==> config.mk <==
export PLATFORM = ihp-sg13g2
export DESIGN_NAME = ws2812_driver_flat
export DESIGN_NICKNAME = d
export VERILOG_FILES = /design/src/rtl/rgb_pkg.sv /design/src/rtl/ws2812_driver_if.sv /design/src/rtl/ws2812_bit_timer.sv /design/src/rtl/ws2812_driver.sv /design/src/flat_wrapper.sv
export SDC_FILE = /design/constraint.sdc
export NUM_CORES = 1
export LEC_CHECK = 0
export ABC_AREA = 1
export BUFFER_PORTS_ARGS = -buffer_cell sg13g2_buf_4
export CORE_MARGIN = 24
export CORE_UTILIZATION = 55
export CTS_CLUSTER_DIAMETER = 120
export CTS_CLUSTER_SIZE = 7
export DETAILED_ROUTE_END_ITERATION = 7
export PLACE_DENSITY = 0.77
export SYNTH_ARGS = -nofsm -noshare
export SYNTH_HDL_FRONTEND = slang
export SYNTH_SLANG_ARGS = --single-unit
==> constraint.sdc <==
create_clock -name clk -period 2.54 [get_ports clk]
set_input_delay 0.508 -clock clk [delete_from_list [all_inputs] [get_ports clk]]
set_output_delay 0.508 -clock clk [all_outputs]
set_load 0.02 [all_outputs]
==> src/rtl/rgb_pkg.sv <==
// Shared colour/pixel types for the WS2812 serialiser: widths, FSM states and
// the GRB packing helper used when a colour is latched.
package rgb_pkg;

    localparam int COLOR_W = 8;
    localparam int PIXEL_W = 24;

    typedef enum logic [1:0] {
        IDLE,
        SEND,
        GAP
    } state_e;

    // WS2812 parts expect green first, then red, then blue.
    function automatic logic [PIXEL_W-1:0] pack_grb(
        input logic [COLOR_W-1:0] r,
        input logic [COLOR_W-1:0] g,
        input logic [COLOR_W-1:0] b
    );
        return {g, r, b};
    endfunction

endpackage

==> src/rtl/ws2812_driver_if.sv <==
// Colour/handshake/serial-line bundle between the encoder stage and ws2812_driver.
// ready/done handshake: start is accepted on a clk edge only while ready=1; done
// pulses for exactly the one cycle on which ready returns high after a frame.
interface ws2812_driver_if;
    import rgb_pkg::*;

    logic [COLOR_W-1:0] red;
    logic [COLOR_W-1:0] green;
    logic [COLOR_W-1:0] blue;
    logic               start;
    logic               ready;
    logic               done;
    logic               led_out;
    state_e             state;

    modport master (
        output red, green, blue, start,
        input  ready, done, led_out, state
    );

    modport slave (
        input  red, green, blue, start,
        output ready, done, led_out, state
    );

endinterface

==> src/rtl/ws2812_bit_timer.sv <==
// One WS2812 bit slot: counts BIT_CYCLES cycles and produces the registered line
// level (high for T1H/T0H cycles depending on bit_val_i). Loaded/stepped by the FSM.
module ws2812_bit_timer #(
    parameter int BIT_CYCLES = 13,
    parameter int T0H_CYCLES = 4,
    parameter int T1H_CYCLES = 8
) (
    input  logic clk,
    input  logic reset,
    input  logic load_i,
    input  logic step_i,
    input  logic bit_val_i,
    output logic slot_level_o,
    output logic slot_end_o
);

    localparam int CNT_W = $clog2(BIT_CYCLES);

    logic [CNT_W-1:0] cnt_q, cnt_d;
    logic             level_q, level_d;

    // level_d is the level of the cycle that cnt_d will index, so the line is a flop output.
    always_comb begin
        cnt_d   = cnt_q;
        level_d = level_q;
        if (load_i) begin
            cnt_d   = '0;
            level_d = 1'b1;
        end else if (step_i) begin
            cnt_d   = cnt_q + 1'b1;
            level_d = int'(cnt_d) < (bit_val_i ? T1H_CYCLES : T0H_CYCLES);
        end
    end

    always_ff @(posedge clk or posedge reset) begin
        if (reset) begin
            cnt_q   <= '0;
            level_q <= 1'b0;
        end else begin
            cnt_q   <= cnt_d;
            level_q <= level_d;
        end
    end

    assign slot_level_o = level_q;
    assign slot_end_o   = (cnt_q == CNT_W'(BIT_CYCLES - 1));

endmodule

==> src/rtl/ws2812_driver.sv <==
// WS2812 single-wire serialiser: latches one GRB colour, sends it NUM_LEDS times, then
// holds the latch gap. Define WS2812_AUTO_REFRESH_EN to restart a frame whenever idle.
module ws2812_driver
    import rgb_pkg::*;
#(
    parameter int NUM_LEDS     = 1,
    parameter int BIT_CYCLES   = 13,
    parameter int T0H_CYCLES   = 4,
    parameter int T1H_CYCLES   = 8,
    parameter int RESET_CYCLES = 800
) (
    input  logic           clk,
    input  logic           reset,
    ws2812_driver_if.slave bus
);

    localparam int BIT_W = $clog2(PIXEL_W);
    localparam int LED_W = (NUM_LEDS > 1) ? $clog2(NUM_LEDS) : 1;
    localparam int GAP_W = (RESET_CYCLES > 1) ? $clog2(RESET_CYCLES) : 1;

    if (!(T0H_CYCLES > 0 && T0H_CYCLES < T1H_CYCLES && T1H_CYCLES < BIT_CYCLES)) begin : g_bad_timing
        $error("ws2812_driver: timing must satisfy 0 < T0H_CYCLES < T1H_CYCLES < BIT_CYCLES");
    end
    if (NUM_LEDS < 1 || RESET_CYCLES < 1) begin : g_bad_size
        $error("ws2812_driver: NUM_LEDS and RESET_CYCLES must be at least 1");
    end

    state_e             state_q;
    logic [PIXEL_W-1:0] shift_q;
    logic [PIXEL_W-1:0] latch_q;
    logic [BIT_W-1:0]   bit_cnt_q;
    logic [LED_W-1:0]   led_cnt_q;
    logic [GAP_W-1:0]   gap_cnt_q;
    logic               ready_q;
    logic               done_q;

    logic [PIXEL_W-1:0] pix_in;
    logic               start_eff;
    logic               accept;
    logic               last_bit;
    logic               last_led;
    logic               timer_load;
    logic               timer_step;
    logic               timer_bit;
    logic               slot_level;
    logic               slot_end;

`ifdef WS2812_AUTO_REFRESH_EN
    assign start_eff = bus.start | 1'b1;
`else
    assign start_eff = bus.start;
`endif

    assign pix_in   = pack_grb(bus.red, bus.green, bus.blue);
    assign accept   = (state_q == IDLE) && start_eff && ready_q;
    assign last_bit = (bit_cnt_q == BIT_W'(PIXEL_W - 1));
    assign last_led = (led_cnt_q == LED_W'(NUM_LEDS - 1));

    // The timer is reloaded with the bit that will occupy the next slot, so the line
    // rises on the very first cycle of each slot with no bubble between slots.
    always_comb begin
        timer_load = 1'b0;
        timer_step = 1'b0;
        timer_bit  = 1'b0;
        if (accept) begin
            timer_load = 1'b1;
            timer_bit  = pix_in[PIXEL_W-1];
        end else if (state_q == SEND) begin
            if (!slot_end) begin
                timer_step = 1'b1;
                timer_bit  = shift_q[PIXEL_W-1];
            end else if (!last_bit) begin
                timer_load = 1'b1;
                timer_bit  = shift_q[PIXEL_W-2];
            end else if (!last_led) begin
                timer_load = 1'b1;
                timer_bit  = latch_q[PIXEL_W-1];
            end
        end
    end

    ws2812_bit_timer #(
        .BIT_CYCLES (BIT_CYCLES),
        .T0H_CYCLES (T0H_CYCLES),
        .T1H_CYCLES (T1H_CYCLES)
    ) u_bit_timer (
        .clk          (clk),
        .reset        (reset),
        .load_i       (timer_load),
        .step_i       (timer_step),
        .bit_val_i    (timer_bit),
        .slot_level_o (slot_level),
        .slot_end_o   (slot_end)
    );

    always_ff @(posedge clk or posedge reset) begin
        if (reset) begin
            state_q   <= IDLE;
            shift_q   <= '0;
            latch_q   <= '0;
            bit_cnt_q <= '0;
            led_cnt_q <= '0;
            gap_cnt_q <= '0;
            ready_q   <= 1'b1;
            done_q    <= 1'b0;
        end else begin
            done_q <= 1'b0;
            case (state_q)
                IDLE: begin
                    if (accept) begin
                        latch_q   <= pix_in;
                        shift_q   <= pix_in;
                        bit_cnt_q <= '0;
                        led_cnt_q <= '0;
                        ready_q   <= 1'b0;
                        state_q   <= SEND;
                    end
                end
                SEND: begin
                    if (slot_end) begin
                        if (!last_bit) begin
                            bit_cnt_q <= bit_cnt_q + 1'b1;
                            shift_q   <= shift_q << 1;
                        end else if (!last_led) begin
                            led_cnt_q <= led_cnt_q + 1'b1;
                            bit_cnt_q <= '0;
                            shift_q   <= latch_q;
                        end else begin
                            gap_cnt_q <= '0;
                            state_q   <= GAP;
                        end
                    end
                end
                GAP: begin
                    if (gap_cnt_q == GAP_W'(RESET_CYCLES - 1)) begin
                        ready_q <= 1'b1;
                        done_q  <= 1'b1;
                        state_q <= IDLE;
                    end else begin
                        gap_cnt_q <= gap_cnt_q + 1'b1;
                    end
                end
                default: state_q <= IDLE;
            endcase
        end
    end

    assign bus.ready   = ready_q;
    assign bus.done    = done_q;
    assign bus.led_out = slot_level;
    assign bus.state   = state_q;

endmodule

==> src/flat_wrapper.sv <==
// flat-port wrapper written by rule: the top's interface ports become plain ports
module ws2812_driver_flat import rgb_pkg::*;
#(
    parameter int NUM_LEDS     = 1,
    parameter int BIT_CYCLES   = 13,
    parameter int T0H_CYCLES   = 4,
    parameter int T1H_CYCLES   = 8,
    parameter int RESET_CYCLES = 800
)
  (clk, reset, bus_red, bus_green, bus_blue, bus_start, bus_ready, bus_done, bus_led_out, bus_state);
  ws2812_driver_if bus_i ();
  input  logic clk;
  input  logic reset;
  input wire logic [$bits(bus_i.red)-1:0] bus_red;
  input wire logic [$bits(bus_i.green)-1:0] bus_green;
  input wire logic [$bits(bus_i.blue)-1:0] bus_blue;
  input wire logic [$bits(bus_i.start)-1:0] bus_start;
  output wire logic [$bits(bus_i.ready)-1:0] bus_ready;
  output wire logic [$bits(bus_i.done)-1:0] bus_done;
  output wire logic [$bits(bus_i.led_out)-1:0] bus_led_out;
  output wire logic [$bits(bus_i.state)-1:0] bus_state;
  assign bus_i.red = bus_red;
  assign bus_i.green = bus_green;
  assign bus_i.blue = bus_blue;
  assign bus_i.start = bus_start;
  assign bus_ready = bus_i.ready;
  assign bus_done = bus_i.done;
  assign bus_led_out = bus_i.led_out;
  assign bus_state = bus_i.state;
  ws2812_driver #(.NUM_LEDS(NUM_LEDS), .BIT_CYCLES(BIT_CYCLES), .T0H_CYCLES(T0H_CYCLES), .T1H_CYCLES(T1H_CYCLES), .RESET_CYCLES(RESET_CYCLES)) u_core (.clk(clk), .reset(reset), .bus(bus_i));
endmodule
==> impl_metrics.ini, run 1 <==
[status]
status = complete, but fails checks
violations = fanout limit

[clocking]
cts_buffers = 17
clkSinkCount = 71
ctsResizeCount = 0
clk_pin_slew_worst_paths_ns = 0.03
cts_tree = built
cts_setup_buffers = 0
cts_max_level = 4
cts_hold_buf = 0
cts_buffer_depth = 2
clock_latency_ns = 0.33
clock-root-buffer = buf_4

[sta]
fanout_violations = 1
setup-tns-final_ns = 0
clock_skew_ns = 0.002763
worst_pin_slew_ns = 0.3746
whs_ns = 0.2812
fmax_mhz = 590.2
maxSlewViolCount = 0
finalCritPeriodShare_pct = 66.70
setup_violations = 0
rsz0062_at_grt = no
finalHoldViolCount = 0
relSlewSlack_pct = 85.06
fin_crit_ns = 1.694

[route]
metal2_length_um = 5572
wl_um = 11040
num_vias = 2978
ant_nets = 0
via_per_inst = 6.053
wl_per_cell_um = 22.45
route.detailed.drc = 0
dr_wl_metal4_um = 464
drtIter0Drc = 186
dr.pass1.iters = 4
wl_metal3_um = 5006

[cells_and_area]
nNetsFinal = 512
fin_cells = 492
fill_cells = 537
fin_util_pct = 66.54
drive_gt1_share_pct = 12.60
syn_to_final_growth_pct = 14.02
n_antenna_cell = 0

[die]
rows = 27
taps = 0
core_area_um2 = 11020
die_h_um = 156.1
start_util_pct = 58.35
die-area_um2 = 24380
die_w_um = 156.1
pin_count = 32

[global_route]
track_usage_pct = 6.643
grt_pass1_wl_um = 18290
overflow = 0
first_global_vias = 3027
antenna_found_initial = 0
grt_max_degree = 17

[critical_path]
critPathLaunchType = register
crit_type = register to register
end_kind = register
worst-endpoint-required_ns = 2.75
cp.arrival_ns = 1.90
worst-path-max-fanout = 8

[place]
io_buffers = 31
dp.cells = 466
routabilityCongestion = 0.4978
hpwl_um = 8325

[yosys]
ys_top_cells_by_area = dfrbpq_1 (54%), nand2_1 (9.8%), o21ai_1 (8.3%), nand3_1 (5.4%), nor2_1 (4.4%)
syn-num-nets = 445
synth_top_area_share_pct = 54.08
yosysSeqAreaShare_pct = 54.08
ys_top_cells_by_count = nand2_1 (87), dfrbpq_1 (71), o21ai_1 (59), inv_1 (41), nor2_1 (39)
syn_inst = 418
yosys.cell_types.count = 22
synthFlopType = dfrbpq_1
ys.warnings.count = 1
yosys.area.top_type = dfrbpq_1
synth_most_common_cell = nand2_1
syn_area_per_cell_um2 = 15.39
syn_area_um2 = 6432
ys_seq_elements = 71

[pwr]
p_int_mw = 1.943
p_clk_share_pct = 34.9
pwr-share-comb_pct = 1.9
power_mw = 2.271
max-vdd-ir-drop_v = 0.002570
seqPwrFrac_pct = 63.2
p_per_area_nw_per_um2 = 309.7
p_sw_share_pct = 14.47
p_switching_mw = 0.3286
leakagePower_nw = 278.2

[run]
cap_viol_max_count = 0

[min_path]
hp-class = register to register
layout make-up:
type                       count  area (um2)  area share [%]
clock inverter                 9       48.99          0.6680
inverter                      43       237.7           3.241
sequential                    71        3478           47.43
multi-input combinational    284        2459           33.52
timing repair buffer          68       718.5           9.797
clock buffer                  17       391.9           5.344
metrics by stage:
stage / setup WS (ns) / cell area [um2]
finish: 0.8457 / 7334
detailed placement: 0.6434 / 6893
CTS: 0.8345 / 7334
floorplan: 0.5864 / 6432
global route: 0.6521 / 7334
global placement: 0.7501 / 6893
critical path: stages (launching register included):
cell and delay [ns]:
dfrbpq_1 0.26, nand3_1 0.14, nor2_2 0.17, buf_1 0.20
o21ai_1 0.24, buf_1 0.20, buf_1 0.17, nand2_1 0.07
o21ai_1 0.05, nor2_1 0.07
sequential cells by signal, indices dropped and copies added, names as in the netlist:
signal	flops
u_core.shift_q	24
u_core.latch_q	23
u_core.gap_cnt_q	10
u_core.bit_cnt_q	5
u_core.u_bit_timer.cnt_q	4
u_core.bus.state	2
u_core.bus.done	1
u_core.bus.ready	1
u_core.u_bit_timer.slot_level_o	1
power by group through the flow:
| stage | Sequential [mW] | Clock [mW] | Combinational, mW |
|---|---|---|---|
| final | 1.43 | 0.793 | 0.0434 |
| after global routing | 1.43 | 0.855 | 0.0473 |
| after CTS | 1.43 | 0.803 | 0.0441 |
| after detailed placement | 1.45 | 0 | 0.0439 |
| after global placement | 1.45 | 0 | 0.0430 |
| after floorplan | 1.45 | 0 | 0.0125 |
final timing paths:
| check | cells after the start | slack (ns) | from | endpoint |
|---|---|---|---|---|
| setup / recovery | 9 | 0.85 | u_core.bit_cnt_q[0] | u_core.shift_q[21] |
| hold / removal | 2 | 0.28 | u_core.gap_cnt_q[3] | u_core.gap_cnt_q[3] |
| setup reg to reg | 9 | 0.85 | u_core.bit_cnt_q[0] | u_core.shift_q[21] |
| hold reg to reg | 2 | 0.28 | u_core.gap_cnt_q[3] | u_core.gap_cnt_q[3] |
| max in group asynchronous | 4 | 1.44 | reset | u_core.latch_q[21] |
| min in group asynchronous | 2 | 0.54 | reset | u_core.u_bit_timer.cnt_q[1] |
per-layer routing:
| metal | part of all wire [%] | GRT usage (%) |
|---|---|---|
| Metal5 | 0 | 0 |
| Metal4 | 4.2 | 0.03761 |
| Metal3 | 45 | 10.59 |
| Metal2 | 50 | 16.59 |
cell families after synthesis:
family / synth area share (%)
compound gates: 11.68
xor+xnor: 0.9027
buf+inv: 7.701
simple gates: 24.23
mux: 1.410
flops: 54.08
layout by cell type, fill, tap and decap left out, types with 3 or more instances in the layout:
cell type / Yosys / routed
nor2_2: 4 / 4
nand3_1: 38 / 38
a21oi_2: 3 / 3
inv_1: 41 / 50
xnor2_1: 4 / 4
nor2_1: 39 / 39
o21ai_1: 59 / 59
buf_8: 4 / 16
mux2_1: 5 / 5
nor2b_1: 6 / 6
buf_1: 10 / 37
dfrbpq_1: 71 / 71
nor3_1: 11 / 11
nand2_1: 87 / 87
buf_4: 0 / 32
nand2_2: 3 / 3
a21oi_1: 19 / 19
(Power assumes the default switching activity.)
==> inputs of run 2 (changes only) <==
--- a/config.mk
+++ b/config.mk
@@ -5,14 +5,14 @@
 export SDC_FILE = /design/constraint.sdc
 export NUM_CORES = 1
 export LEC_CHECK = 0
-export ABC_AREA = 1
+export ABC_AREA = 0
 export BUFFER_PORTS_ARGS = -buffer_cell sg13g2_buf_4
 export CORE_MARGIN = 24
 export CORE_UTILIZATION = 55
 export CTS_CLUSTER_DIAMETER = 120
 export CTS_CLUSTER_SIZE = 7
 export DETAILED_ROUTE_END_ITERATION = 7
-export PLACE_DENSITY = 0.77
+export PLACE_DENSITY = 0.8
 export SYNTH_ARGS = -nofsm -noshare
 export SYNTH_HDL_FRONTEND = slang
 export SYNTH_SLANG_ARGS = --single-unit
==> constraint.sdc (replaced) <==
create_clock -name clk -period 1.8 [get_ports clk]
set_input_delay 0.36 -clock clk [delete_from_list [all_inputs] [get_ports clk]]
set_output_delay 0.36 -clock clk [all_outputs]
set_load 0.02 [all_outputs]
==> impl_metrics.ini, run 2 <==
[critical_path]
critPathTopFamily = simple AND/OR/NAND/NOR gates
crit_slowest_cell = dfrbpq_1
crit_type = register to register
rr_startpoint = u_core.bus.state[1]
cpMostUsedCell = buf_1
end_kind = register
worst-endpoint-required_ns = 1.91
cp.arrival_ns = 1.54
cp_cell_sequence = nand2b_2 > nor3_2 > buf_1 > buf_1 > a221oi_1 > nand3b_1
worst-path-max-fanout = 8
critPathLaunchType = register
crit_buf_inv = 2
critPathMaxStageDelay_ns = 0.25
critPathLaunch = u_core.bus.state[1]

[cells_and_area]
mostFrequentLayoutCells = dfrbpq_1 (48), buf_4 (40), inv_1 (36), a221oi_1 (25), nor2_1 (23)
syn_to_final_growth_pct = 12.10
n_antenna_cell = 0
final_area_um2 = 5193
layout_commonest_cell = dfrbpq_1
regMostFlops = u_core.shift_q
nNetsFinal = 355
top_regs = u_core.shift_q: 24 flops, u_core.gap_cnt_q: 10 flops, u_core.bit_cnt_q: 5 flops
largest_reg_flops = 24
drive_gt1_share_pct = 15.03

[route]
wl_um = 8304
wl_per_cell_um = 25.47
drtIter0Drc = 165
wl_metal3_um = 3596
ant_nets = 0
via_per_inst = 6.472
route.detailed.drc = 0
metal2_length_um = 4525
dr.pass1.iters = 4
num_vias = 2110
dr_wl_metal4_um = 182

[pwr]
leakagePower_nw = 198.0
p_per_area_nw_per_um2 = 348.9
max-vdd-ir-drop_v = 0.003239

[clocking]
cts_max_level = 3
cts_tree = built
cts_buffer_depth = 2
cts_hold_buf = 0
cts_buffers = 9
ctsResizeCount = 0
clkSinkCount = 48
clock_latency_ns = 0.24
cts_setup_buffers = 0
clk_pin_slew_worst_paths_ns = 0.04
clock-root-buffer = buf_4

[yosys]
yosysSeqAreaShare_pct = 50.76
yosys.area.top_type = dfrbpq_1
syn-num-nets = 305
ys_top_cells_by_area = dfrbpq_1 (51%), a221oi_1 (7.8%), inv_1 (4.2%), nand3b_1 (3.8%), nor2_1 (3.6%)
syn_area_um2 = 4632
ys_seq_elements = 48
syn_area_per_cell_um2 = 16.66
synth_top_area_share_pct = 50.76
syn_inst = 278
synthFlopType = dfrbpq_1
ys.warnings.count = 1
ys_top_cells_by_count = dfrbpq_1 (48), inv_1 (36), a221oi_1 (25), nor2_1 (23), nand2_1 (22)
yosys.cell_types.count = 34
synth_most_common_cell = dfrbpq_1

[die]
taps = 0
die_h_um = 139.8
die_w_um = 139.8
start_util_pct = 58.12
pin_count = 32
die-area_um2 = 19540
rows = 23
core_area_um2 = 7971

[place]
place_ws_ns = 0.3927
hpwl_um = 6461
io_buffers = 31
dpl-instance-area_um2 = 5062
routabilityCongestion = 0.4811

[sta]
rsz0062_at_grt = no
setup_slack_ns = 0.3718
worst_pin_slew_ns = 0.2761
fmax_mhz = 700.2
clock_skew_ns = 0.005968
fanout_violations = 0
setup_violations = 0
maxSlewViolCount = 0
finalCritPeriodShare_pct = 79.35
finalHoldViolCount = 0
fin_crit_ns = 1.428
relSlewSlack_pct = 88.99
setup-tns-final_ns = 0

[global_route]
grt_max_degree = 9
antenna_found_initial = 0
grt_pass1_wl_um = 13430
overflow = 0
first_global_vias = 2128
track_usage_pct = 6.106

[min_path]
hold_path_startpoint = u_core.shift_q[12]
hp-class = register to register

[status]
status = completed

[run]
cap_viol_max_count = 0
-- run 2: area by class of cell --
class	count	area (um2)
clock buffers	9	130.6
fillers	415	2778
inverters	36	196.0
multi-input cells	178	1887
flip-flops and latches	48	2351
repair buffers	55	627.8
-- run 2: kinds of logic (layout without fill, tap and decap cells) --
logic type	after synthesis	in the layout	share of synthesized area [%]
buffers and inverters	52	100	8.500
AND/OR/NAND/NOR	120	120	24.25
AO/OA/AOI/OAI	47	47	12.65
flip-flops	48	48	50.76
multiplexers	5	5	1.959
XOR/XNOR	6	6	1.880
-- run 2: worst register-to-register path, stage delays in order (launching register included) --
cell,delay (ns)
dfrbpq_1,0.25
nand2b_2,0.18
nor3_2,0.24
buf_1,0.21
buf_1,0.19
a221oi_1,0.11
nand3b_1,0.13
-- run 2: path summary, 6_finish.rpt --
path / end / slack [ns] / cells after the start
worst max-delay path: u_core.shift_q[10] / 0.37 / 6
worst min-delay path: u_core.shift_q[12] / 0.30 / 2
worst max register to register: u_core.shift_q[10] / 0.37 / 6
worst min register to register: u_core.shift_q[12] / 0.30 / 2
max in group asynchronous: u_core.shift_q[21] / 0.93 / 4
min in group asynchronous: u_core.gap_cnt_q[5] / 0.39 / 2
-- run 2: layer usage --
metal	GRT usage, %	vias to the layer above	share of wire (%)
Metal4	0	0	2.2
Metal2	16.41	967	54
Metal3	8.912	40	43
Metal5	0	-	0
Metal1	-	1103	-
-- run 2: power breakdown --
group	switching [mW]	total (mW)	internal, mW
Combinational	0.0195	0.0490	0.0295
Sequential	0	1.35	1.35
Clock	0.225	0.409	0.184
-- run 2: stage by stage --
step | std cells | hold WS (ns) | total power [mW] | utilization [%]
2_1_floorplan | 278 | 0.2746 | 1.382 | -
3_3_place_gp | 317 | 0.2861 | 1.419 | 63.51
3_5_place_dp | 317 | 0.2930 | 1.420 | 63.51
4_1_cts | 326 | 0.2937 | 1.821 | 65.15
5_1_grt | 326 | 0.2892 | 1.860 | 65.15
6_report | 326 | 0.3045 | 1.812 | 65.15
==> inputs of run 3 (changes only) <==
--- a/config.mk
+++ b/config.mk
@@ -5,14 +5,14 @@
 export SDC_FILE = /design/constraint.sdc
 export NUM_CORES = 1
 export LEC_CHECK = 0
-export ABC_AREA = 0
+export ABC_AREA = 1
 export BUFFER_PORTS_ARGS = -buffer_cell sg13g2_buf_4
 export CORE_MARGIN = 24
-export CORE_UTILIZATION = 55
+export CORE_UTILIZATION = 53
 export CTS_CLUSTER_DIAMETER = 120
 export CTS_CLUSTER_SIZE = 7
 export DETAILED_ROUTE_END_ITERATION = 7
-export PLACE_DENSITY = 0.8
+export PLACE_DENSITY = 0.77
 export SYNTH_ARGS = -nofsm -noshare
 export SYNTH_HDL_FRONTEND = slang
 export SYNTH_SLANG_ARGS = --single-unit
==> constraint.sdc (replaced) <==
create_clock -name clk -period 1.3 [get_ports clk]
set_input_delay 0.26 -clock clk [delete_from_list [all_inputs] [get_ports clk]]
set_output_delay 0.26 -clock clk [all_outputs]
set_load 0.02 [all_outputs]
==> impl_metrics.ini, run 3 (synthesis results as in run 1) <==
[global_route]
first_global_vias = 3097
overflow = 0
grt_pass1_wl_um = 19040
antenna_found_initial = 0
track_usage_pct = 6.773
grt_max_degree = 17

[route]
metal2_length_um = 6264
wl_um = 11800
via_per_inst = 6.078
ant_nets = 0
wl_metal3_um = 4978
dr.pass1.iters = 4
dr_wl_metal4_um = 552
num_vias = 3100
wl_per_cell_um = 23.13
drtIter0Drc = 150
route.detailed.drc = 0

[cells_and_area]
fill_cells = 572
layout_commonest_cell = nand2_1
regMostFlops = u_core.shift_q
top_regs = u_core.shift_q: 24 flops, u_core.latch_q: 23 flops, u_core.gap_cnt_q: 10 flops
drive_gt1_share_pct = 16.67
mostFrequentLayoutCells = nand2_1 (86), dfrbpq_1 (71), o21ai_1 (59), inv_1 (49), nor2_1 (39)
fin_cells = 510
nNetsFinal = 530
n_antenna_cell = 0
fin_util_pct = 65.46
largest_reg_flops = 24
syn_to_final_growth_pct = 18.39

[die]
die_w_um = 158.2
die_h_um = 158.2
rows = 28
taps = 0
die-area_um2 = 25020
start_util_pct = 55.29
pin_count = 32
core_area_um2 = 11630

[critical_path]
crit_type = register to register
cp_cell_sequence = inv_1 > nor2_1 > nand3_1 > buf_1 > buf_2 > buf_2 > o21ai_1 > nand3_1 > nand3_1
cp.arrival_ns = 1.42
worst-endpoint-required_ns = 1.52
crit_slowest_cell = dfrbpq_1
rr_startpoint = u_core.bit_cnt_q[4]
worstRegToRegCells = 9
crit_buf_inv = 4
critPathLaunchType = register
cpMostUsedCell = nand3_1
worst-path-max-fanout = 7
critPathTopFamily = buffers and inverters
ff2ff_setup_slack_ns = 0.09
end_kind = register
critPathMaxStageDelay_ns = 0.19
r2r-end = u_core.shift_q[15]

[sta]
fmax_mhz = 828.6
clock_skew_ns = 0.004147
fanout_violations = 1
finalCritPeriodShare_pct = 92.84
whs_ns = 0.1023
setup-tns-final_ns = 0
maxSlewViolCount = 0
worst_pin_slew_ns = 0.3312
relSlewSlack_pct = 86.79
finalHoldViolCount = 0
setup_violations = 0
fin_crit_ns = 1.207

[clocking]
clkSinkCount = 71
cts_max_level = 4
clock_latency_ns = 0.33
clock-root-buffer = buf_4
cts_tree = built
clk_pin_slew_worst_paths_ns = 0.03
cts_buffer_depth = 2
cts_buffers = 17

[min_path]
hp-class = input pin to register
hold_path_startpoint = bus_blue[0]
hold_end = u_core.shift_q[0]
hold_depth = 3

[status]
violations = fanout limit
status = complete, but fails checks

[run]
cap_viol_max_count = 0

[place]
io_buffers = 31
dp.cells = 476
routabilityCongestion = 0.4791
hpwl_um = 8910

[pwr]
max-vdd-ir-drop_v = 0.009471
p_per_area_nw_per_um2 = 584.3
leakagePower_nw = 304.2
power_mw = 4.449
==> run 3: cell types whose count changed in the layout (fill, tap and decap cells not counted), moves of 7 or more <==
cell / previous run / this run
nand3b_1: 14 / 2
buf_4: 40 / 33
buf_2: 2 / 13
nand2_1: 22 / 86
buf_8: 0 / 23
a221oi_1: 25 / 0
nor2_1: 23 / 39
inv_1: 36 / 49
a21oi_1: 8 / 19
nand3_1: 18 / 38
buf_1: 22 / 34
dfrbpq_1: 48 / 71
and2_1: 7 / 0
o21ai_1: 7 / 59
==> run 3: per-layer routing <==
metal / global-route usage, % / vias to the layer above / part of all wire, %
Metal1: - / 1591 / -
Metal3: 10.33 / 105 / 42
Metal2: 17.60 / 1404 / 53
Metal5: 0 / - / 0
Metal4: 0 / 0 / 4.7
==> run 3: per-stage QoR <==
stage	cell area [um2]	setup WS, ns
2_1_floorplan	6434	0.2160
3_3_place_gp	7087	0.09032
3_5_place_dp	7087	0.03764
4_1_cts	7528	0.02935
5_1_grt	7615	-0.02179
6_report	7615	0.09309
==> run 3: worst max path at each step <==
| stage | from | endpoint | slack (ns) | depth (start not counted) |
|---|---|---|---|---|
| after floorplan | reset | u_core.bit_cnt_q[0] | 0.22 | 1 |
| after global placement | u_core.bus.state[0] | u_core.shift_q[1] | 0.09 | 7 |
| after detailed placement | bus_start | u_core.latch_q[13] | 0.04 | 8 |
| after CTS | u_core.bit_cnt_q[1] | u_core.shift_q[3] | 0.03 | 8 |
| after global routing | u_core.bit_cnt_q[1] | u_core.shift_q[15] | -0.02 | 9 |
| final | u_core.bit_cnt_q[4] | u_core.shift_q[15] | 0.09 | 9 |
==> run 3: layout make-up <==
class	count	area, um2	share of cell area [%]
clock inverters	9	48.99	0.6433
flip-flops and latches	71	3478	45.68
multi-input cells	284	2462	32.33
inverters	43	239.5	3.145
clock buffers	17	391.9	5.147
repair buffers	86	994.3	13.06
==> run 3: report_power, final <==
group / internal, mW / total, mW / switching, mW
sequential: 2.80 / 2.80 / 0
clock: 0.947 / 1.55 / 0.605
combinational: 0.0510 / 0.0933 / 0.0423
total: 3.80 / 4.45 / 0.647
==> run 3: worst register-to-register path: stages (launching register included) <==
cell and delay, ns:
dfrbpq_1 0.19, inv_1 0.07, nor2_1 0.08, nand3_1 0.16
buf_1 0.11, buf_2 0.11, buf_2 0.12, o21ai_1 0.11
nand3_1 0.11, nand3_1 0.05
==> run 3: timing repair <==
action | in CTS | in global routing
endpoints found under the setup margin | 0 | 32
hold endpoints to repair | 0 | 0
gates resized for setup | 0 | 4
hold buffers | 0 | 0
setup buffers | 0 | 8
